### config.mk
export PLATFORM = asap7
export DESIGN_NAME = alu_sequencer_flat
export DESIGN_NICKNAME = d
export VERILOG_FILES = /design/src/rtl/alu_seq_pkg.sv /design/src/rtl/alu_seq_if.sv /design/src/rtl/alu_seq_regfile.sv /design/src/rtl/alu_sequencer.sv /design/src/flat_wrapper.sv
export SDC_FILE = /design/constraint.sdc
export NUM_CORES = 1
export LEC_CHECK = 0
export ABC_AREA = 1
export ABC_CLOCK_PERIOD_IN_PS = 380
export BUFFER_PORTS_ARGS = -buffer_cell BUFx4_ASAP7_75t_R
export CORE_ASPECT_RATIO = 1.5
export CORE_MARGIN = 1
export CORE_UTILIZATION = 55
export CORNER = TC
export DETAILED_ROUTE_END_ITERATION = 6
export PLACE_DENSITY_LB_ADDON = 0.25
export SLEW_MARGIN = 0
export SYNTH_ARGS = -nofsm -noshare
export SYNTH_HDL_FRONTEND = slang
export SYNTH_HIERARCHICAL = 1
export SYNTH_MINIMUM_KEEP_SIZE = 0
export SYNTH_SLANG_ARGS = --single-unit
### constraint.sdc
# times in ps, capacitances in fF
create_clock -name clk -period 380 [get_ports clk]
set_input_delay 38 -clock clk [delete_from_list [all_inputs] [get_ports clk]]
set_output_delay 38 -clock clk [all_outputs]
set_load 1 [all_outputs]
### src/rtl/alu_seq_pkg.sv
// ============================================================================
// Module   : alu_seq_pkg
// Brief    : State encoding, instruction field positions and ALU select codes
//            shared by the ALU sequencer slice.
// Revision : 1.0  initial release
// ============================================================================
`default_nettype none

package alu_seq_pkg;

  // Sequencer control states
  typedef enum logic [1:0] {
    IDLE = 2'd0,
    EXEC = 2'd1,
    RESP = 2'd2
  } state_t;

  // Instruction field positions (10-bit word)
  localparam int LD_BIT  = 9;
  localparam int S_HI    = 8;
  localparam int S_LO    = 6;
  localparam int CIN_BIT = 5;
  localparam int RD_HI   = 4;
  localparam int RD_LO   = 3;
  localparam int RB_HI   = 1;
  localparam int RB_LO   = 0;
  localparam int IMM_HI  = 8;
  localparam int IMM_LO  = 5;

  // ALU select codes, bit order {s0,s1,s2,cin}
  localparam logic [3:0] ADD = 4'b1000;
  localparam logic [3:0] SUB = 4'b0101;
  localparam logic [3:0] AND = 4'b0010;
  localparam logic [3:0] XOR = 4'b1010;
  localparam logic [3:0] SET = 4'b1011;

endpackage

`default_nettype wire

### src/rtl/alu_seq_if.sv
// ============================================================================
// Module   : alu_seq_if
// Brief    : Instruction, ALU and result channels of the ALU sequencer.
//            master = sequencer side, slave = environment (issuer, ALU,
//            result consumer).
//            Optional: ALU_SEQ_FLAGS_EN adds the flag_z signal.
// Revision : 1.0  initial release
// ============================================================================
`default_nettype none

interface alu_seq_if;
  logic       instr_valid;
  logic       instr_ready;
  logic [9:0] instr;
  logic [3:0] alu_a;
  logic [3:0] alu_b;
  logic [0:2] alu_s;
  logic       alu_cin;
  logic [3:0] alu_f;
  logic       result_valid;
  logic       result_ready;
  logic [3:0] result;
`ifdef ALU_SEQ_FLAGS_EN
  logic       flag_z;
`endif

  modport master (
`ifdef ALU_SEQ_FLAGS_EN
    output flag_z,
`endif
    input  instr_valid, instr, alu_f, result_ready,
    output instr_ready, alu_a, alu_b, alu_s, alu_cin, result_valid, result
  );

  modport slave (
`ifdef ALU_SEQ_FLAGS_EN
    input  flag_z,
`endif
    output instr_valid, instr, alu_f, result_ready,
    input  instr_ready, alu_a, alu_b, alu_s, alu_cin, result_valid, result
  );
endinterface

`default_nettype wire

### src/rtl/alu_seq_regfile.sv
// ============================================================================
// Module   : alu_seq_regfile
// Brief    : NREG x W register file, two combinational read ports, one
//            synchronous write port, asynchronous active-low clear.
// Revision : 1.0  initial release
// ============================================================================
`default_nettype none

module alu_seq_regfile #(
  parameter int NREG = 4,
  parameter int W    = 4
) (
  input  logic                    clk,
  input  logic                    rst_n,
  input  logic                    we,
  input  logic [$clog2(NREG)-1:0] waddr,
  input  logic [W-1:0]            wdata,
  input  logic [$clog2(NREG)-1:0] raddr_a,
  input  logic [$clog2(NREG)-1:0] raddr_b,
  output logic [W-1:0]            rdata_a,
  output logic [W-1:0]            rdata_b
);
  localparam int AW = $clog2(NREG);

  logic [W-1:0] w_regs [NREG];

  generate
    for (genvar i = 0; i < NREG; i++) begin : g_reg
      logic [W-1:0] r_q;
      // One storage word, written when addressed
      always_ff @(posedge clk or negedge rst_n) begin
        if (!rst_n)
          r_q <= '0;
        else if (we && (waddr == AW'(i)))
          r_q <= wdata;
      end
      assign w_regs[i] = r_q;
    end
  endgenerate

  assign rdata_a = w_regs[raddr_a];
  assign rdata_b = w_regs[raddr_b];

endmodule

`default_nettype wire

### src/rtl/alu_sequencer.sv
// ============================================================================
// Module   : alu_sequencer
// Brief    : Multi-cycle issuing controller for the external 4-bit ALU.
//            Accepts load / ALU-op instructions, drives the ALU for one EXEC
//            cycle, writes the result back and returns it over a handshake.
//            Optional: define ALU_SEQ_FLAGS_EN to add the flag_z output.
// Revision : 1.0  initial release
// ============================================================================
`default_nettype none

module alu_sequencer
  import alu_seq_pkg::*;
#(
  parameter int NREG = 4,
  parameter int W    = 4
) (
  input  logic      clk,
  input  logic      rst_n,
  alu_seq_if.master bus
);
  localparam int AW = $clog2(NREG);

  state_t         r_state;
  logic           r_instr_ready;
  logic           r_result_valid;
  logic [W-1:0]   r_result;
  logic [AW-1:0]  r_rd;
  logic [W-1:0]   r_alu_a;
  logic [W-1:0]   r_alu_b;
  logic [0:2]     r_alu_s;
  logic           r_alu_cin;

  logic           w_accept;
  logic           w_is_ld;
  logic           w_we;
  logic [AW-1:0]  w_waddr;
  logic [W-1:0]   w_wdata;
  logic [W-1:0]   w_rdata_a;
  logic [W-1:0]   w_rdata_b;
  logic           w_unused;

  // Reserved instruction bit has no function
  assign w_unused = bus.instr[2];

  assign w_accept = bus.instr_valid && r_instr_ready;
  assign w_is_ld  = bus.instr[LD_BIT];

  // Loads write at the accept edge, ALU ops at the end of EXEC
  assign w_we    = (w_accept && w_is_ld) || (r_state == EXEC);
  assign w_waddr = (r_state == EXEC) ? r_rd : bus.instr[RD_HI:RD_LO];
  assign w_wdata = (r_state == EXEC) ? bus.alu_f : bus.instr[IMM_HI:IMM_LO];

  // Operands are read from the incoming word; no write can land between
  // the accept edge and EXEC, so registering them here is equivalent.
  alu_seq_regfile #(
    .NREG (NREG),
    .W    (W)
  ) u_regfile (
    .clk     (clk),
    .rst_n   (rst_n),
    .we      (w_we),
    .waddr   (w_waddr),
    .wdata   (w_wdata),
    .raddr_a (bus.instr[RD_HI:RD_LO]),
    .raddr_b (bus.instr[RB_HI:RB_LO]),
    .rdata_a (w_rdata_a),
    .rdata_b (w_rdata_b)
  );

  // Control FSM with registered handshake and ALU drive outputs
  always_ff @(posedge clk or negedge rst_n) begin
    if (!rst_n) begin
      r_state        <= IDLE;
      r_instr_ready  <= 1'b1;
      r_result_valid <= 1'b0;
      r_result       <= '0;
      r_rd           <= '0;
      r_alu_a        <= '0;
      r_alu_b        <= '0;
      r_alu_s        <= '0;
      r_alu_cin      <= 1'b0;
    end else begin
      case (r_state)
        IDLE: begin
          if (w_accept) begin
            r_instr_ready <= 1'b0;
            r_rd          <= bus.instr[RD_HI:RD_LO];
            if (w_is_ld) begin
              r_result       <= bus.instr[IMM_HI:IMM_LO];
              r_result_valid <= 1'b1;
              r_state        <= RESP;
            end else begin
              r_alu_a   <= w_rdata_a;
              r_alu_b   <= w_rdata_b;
              r_alu_s   <= bus.instr[S_HI:S_LO];
              r_alu_cin <= bus.instr[CIN_BIT];
              r_state   <= EXEC;
            end
          end
        end
        EXEC: begin
          r_result       <= bus.alu_f;
          r_result_valid <= 1'b1;
          r_alu_a        <= '0;
          r_alu_b        <= '0;
          r_alu_s        <= '0;
          r_alu_cin      <= 1'b0;
          r_state        <= RESP;
        end
        RESP: begin
          if (bus.result_ready) begin
            r_result_valid <= 1'b0;
            r_instr_ready  <= 1'b1;
            r_state        <= IDLE;
          end
        end
        default: begin
          r_state <= IDLE;
        end
      endcase
    end
  end

`ifdef ALU_SEQ_FLAGS_EN
  logic r_flag_z;

  // Zero flag tracks the most recent write-back (loads included)
  always_ff @(posedge clk or negedge rst_n) begin
    if (!rst_n)
      r_flag_z <= 1'b0;
    else if (w_we)
      r_flag_z <= (w_wdata == '0);
  end

  assign bus.flag_z = r_flag_z;
`endif

  assign bus.instr_ready  = r_instr_ready;
  assign bus.result_valid = r_result_valid;
  assign bus.result       = r_result;
  assign bus.alu_a        = r_alu_a;
  assign bus.alu_b        = r_alu_b;
  assign bus.alu_s        = r_alu_s;
  assign bus.alu_cin      = r_alu_cin;

endmodule

`default_nettype wire

### src/flat_wrapper.sv
// flat-port wrapper written by rule: the top's interface ports become plain ports
module alu_sequencer_flat import alu_seq_pkg::*;
#(
  parameter int NREG = 4,
  parameter int W    = 4
)
  (clk, rst_n, bus_instr_valid, bus_instr, bus_alu_f, bus_result_ready, bus_instr_ready, bus_alu_a, bus_alu_b, bus_alu_s, bus_alu_cin, bus_result_valid, bus_result);
  alu_seq_if bus_i ();
  input  logic clk;
  input  logic rst_n;
  input wire logic [$bits(bus_i.instr_valid)-1:0] bus_instr_valid;
  input wire logic [$bits(bus_i.instr)-1:0] bus_instr;
  input wire logic [$bits(bus_i.alu_f)-1:0] bus_alu_f;
  input wire logic [$bits(bus_i.result_ready)-1:0] bus_result_ready;
  output wire logic [$bits(bus_i.instr_ready)-1:0] bus_instr_ready;
  output wire logic [$bits(bus_i.alu_a)-1:0] bus_alu_a;
  output wire logic [$bits(bus_i.alu_b)-1:0] bus_alu_b;
  output wire logic [$bits(bus_i.alu_s)-1:0] bus_alu_s;
  output wire logic [$bits(bus_i.alu_cin)-1:0] bus_alu_cin;
  output wire logic [$bits(bus_i.result_valid)-1:0] bus_result_valid;
  output wire logic [$bits(bus_i.result)-1:0] bus_result;
  assign bus_i.instr_valid = bus_instr_valid;
  assign bus_i.instr = bus_instr;
  assign bus_i.alu_f = bus_alu_f;
  assign bus_i.result_ready = bus_result_ready;
  assign bus_instr_ready = bus_i.instr_ready;
  assign bus_alu_a = bus_i.alu_a;
  assign bus_alu_b = bus_i.alu_b;
  assign bus_alu_s = bus_i.alu_s;
  assign bus_alu_cin = bus_i.alu_cin;
  assign bus_result_valid = bus_i.result_valid;
  assign bus_result = bus_i.result;
  alu_sequencer #(.NREG(NREG), .W(W)) u_core (.clk(clk), .rst_n(rst_n), .bus(bus_i));
endmodule
==> out/qor.yml <==
timing:
  worstMarginPinSlew_ps: 122.3
  fin_crit_ps: 328.7
  rsz0062_at_grt: "false"
  finalHoldViolCount: 0
  slew_violations: 0
  setup-violations-final: 0
  finalSetupTns_ps: 0
  min_period_over_period_pct: 86.51
  max_freq_mhz: 3042
  setup_ws_ps: 51.27
  maxSlewHeadroom_pct: 61.79
  worst_clock_skew_ps: 4.651
detailed_routing:
  drtIter0Drc: 42
  postRouteAntennaNets: 0
  drc: 0
  vias_per_cell: 5.645
  drt_first_pass_iters: 3
  wl_per_cell_um: 1.486
  vias: 2495
  drt_wl_total_um: 657
yosys:
  synth_simple_gate_area_share_pct: 29.00
  syn_inst: 295
  synth.distinct_cells: 25
  yosys.area_share.xor_xnor_pct: 0
  synth_warnings: 34
  synth_comb_area_leader: "simple AND/OR/NAND/NOR gates"
  synth-compound-area-share_pct: 23.54
  synth_top_area_share_pct: 36.92
  yosys.area.top_type: "DFFASRHQNx1"
  synth.cell_area_um2: 39.02
  async_reset_ff_share_pct: 100.0
  synthFlopType: "DFFASRHQNx1"
  ys_top_cells_by_area: "DFFASRHQNx1 37%, OAI21x1 19%, NOR2x1 10%"
  yosysSeqAreaShare_pct: 36.92
  synth_fa_ha_area_share_pct: 0
  syn-mean-instance-area_um2: 0.1323
  ys_ff_latch: 38
setup_path:
  slowest_stage: "DFFASRHQNx1"
  critical_path.max_fanout: 9
  cpMostUsedCell: "INVx2"
  cp_slowest_stage_delay_ps: 71
  endpoint_kind: "flip-flop"
  arrival_ps: 363
  crit_chain: "INVx2 > NAND2x2 > INVx2 > AO21x1 > INVx2 > NOR2x2 > NAND2x2 > OAI21x1"
  worst-setup-path-type: "flip-flop to flip-flop"
  critPathRequiredTime_ps: 414
  cp-start-kind: "flip-flop"
cts:
  clockRootBuffer: "BUFx2"
  clkTransAtPathRegs_ps: 36
  cts_tree: "built"
  ctsResizeCount: 0
  htreeDepth: 2
  clock_sinks: 38
  numCtsBuffers: 5
  cts_buffer_depth: 2
  clkLatencyLatePin_ps: 53
final_layout:
  regArea_um2: 14.41
  syn2layout_area_growth_pct: 18.20
  antenna_cells: 0
  drive_above_1_share_pct: 20.92
  multi_input_area_um2: 20.50
  nets: 385
  final_cell_area_um2: 46.12
  fill_cells: 379
  finish.utilization_pct: 67.85
place:
  dp_hpwl_um: 542.8
  portBuffers: 34
  placed_area_um2: 45.23
  place_ws_ps: 54.43
  routabilityCongestion: 0.5115
grt:
  grt_max_degree: 39
  grt_pass1_vias: 2533
  grt_pass1_wl_um: 1112
  gr-total-overflow: 0
  grtUsageTotal_pct: 7.933
die:
  core_area_um2: 67.97
  die_area_um2: 109.3
  dieHeight_um: 12.31
  ios: 36
  die_w_um: 8.876
  core.rowCount: 37
  initial_core_util_pct: 57.40
pwr:
  p_total_uw: 642.6
  pwr_density_cell_nw_per_um2: 13940
  power_leakage_uw: 0.02936
  ir_worst_vdd_mv: 3.024
status:
  outcome: "complete, no violations"
job:
  maxCapViolCount: 0
hold_path:
  min_path_type: "primary input to async pin"
flip-flops by register name (all words and copies together), names as in the netlist:
name and count:
u_core/bus.alu_a 4, u_core/bus.alu_b 4, u_core/bus.alu_cin 1, u_core/bus.alu_s 3, u_core/bus.instr_ready 1, u_core/bus.result 4
u_core/bus.result_valid 1, u_core/r_rd 2, u_core/r_state 2, u_core/u_regfile/g.r_q 16
kinds of logic (layout without fill, tap and decap cells):
logic type | count (synthesis) | count (layout)
and+or+nand+nor | 109 | 109
AOI/OAI and AO/OA | 82 | 82
buffers and inverters | 64 | 101
DFF | 38 | 38
other | 2 | 38
synthesized netlist by cell type (3+ instances only):
library cell,instances
AO21x1,11
AOI21x1,5
DFFASRHQNx1,38
INVx1,44
INVx2,5
INVx3,3
NAND2x1,36
NAND2x2,8
NAND3x1,12
NOR2x1,45
NOR2x2,6
OA21x2,3
OAI21x1,62
layout make-up:
class,instances,area share (%)
inverters,55,6.007
well taps,74,4.679
flip-flops and latches,38,31.24
tie cells,38,3.604
clock buffers,8,1.770
repair buffers,38,8.252
multi-input cells,191,44.45
cells in the final DEF (no fill, tap or decap):
cell type    Yosys  final
NOR2x1          45     45
DFFASRHQNx1     38     38
OR2x6            1      1
OA21x2           3      3
BUFx2            2      7
BUFx8            0      1
NOR2x2           6      6
TIEHIx1          2     38
INVx2            5      5
INVx8            1      1
BUFx4            0     34
INVx3            3      3
BUFx3            2      3
AOI21x1          5      5
NAND3x1         12     12
NAND2x1         36     36
OAI21x1         62     62
NAND2x2          8      8
AND2x2           1      1
AO21x2           1      1
BUFx10           0      1
AO21x1          11     11
INVx4            1      1
INVx1           44     44
INVx5            1      1
per-stage QoR:
| stage | cells | hold WS [ps] |
|---|---|---|
| 2_1_floorplan | 331 | 11.33 |
| 3_3_place_gp | 433 | 56.56 |
| 3_5_place_dp | 433 | 57.19 |
| 4_1_cts | 442 | 9.664 |
| 5_1_grt | 442 | 8.849 |
| 6_report | 442 | 10.15 |
worst max-delay path: cells and delay by family (launching register included):
family | cells | cell delay [ps]
buf+inv | 3 | 92
compound gates | 2 | 68
flops | 1 | 71
simple gates | 3 | 75
worst paths after layout:
| kind | endpoint | slack, ps | startpoint | cells after the start |
|---|---|---|---|---|
| worst max-delay path | u_core/u_regfile/g_reg[1].r_q[2] | 51 | u_core/r_state[0] | 8 |
| worst min-delay path | u_core/bus.result[0] | 10 | rst_n | 2 |
| worst max register to register | u_core/u_regfile/g_reg[1].r_q[2] | 51 | u_core/r_state[0] | 8 |
| worst min register to register | u_core/bus.alu_s[0] | 54 | u_core/bus.alu_s[0] | 1 |
| max in group asynchronous | u_core/bus.instr_ready | 319 | rst_n | 2 |
| min in group clk | u_core/bus.instr_ready | 12 | bus_result_ready | 3 |
what timing repair did:
item / in CTS / in global routing
hold endpoints to repair: 37 / 0
hold buffers: 1 / 0
setup buffers: 0 / 0
power by group:
| group | internal, µW | leakage (µW) | switching, µW |
|---|---|---|---|
| Combinational | 133 | 0.0222 | 201 |
| Clock | 35.7 | 0.000955 | 38.5 |
| Sequential | 185 | 0.00624 | 49.9 |
per-layer routing:
layer / share of wire [%] / wire, µm / up-vias / GRT usage (%)
M6: 0 / 0 / 0 / 0
M1: - / - / 1018 / -
M4: 5.3 / 35 / 28 / 1.636
M3: 58 / 381 / 95 / 18.72
M2: 33 / 214 / 1354 / 14.83
M7: 0 / 0 / - / 0
M5: 4.1 / 27 / 0 / 3.026
No activity file was read; power rests on OpenSTA's default activity.
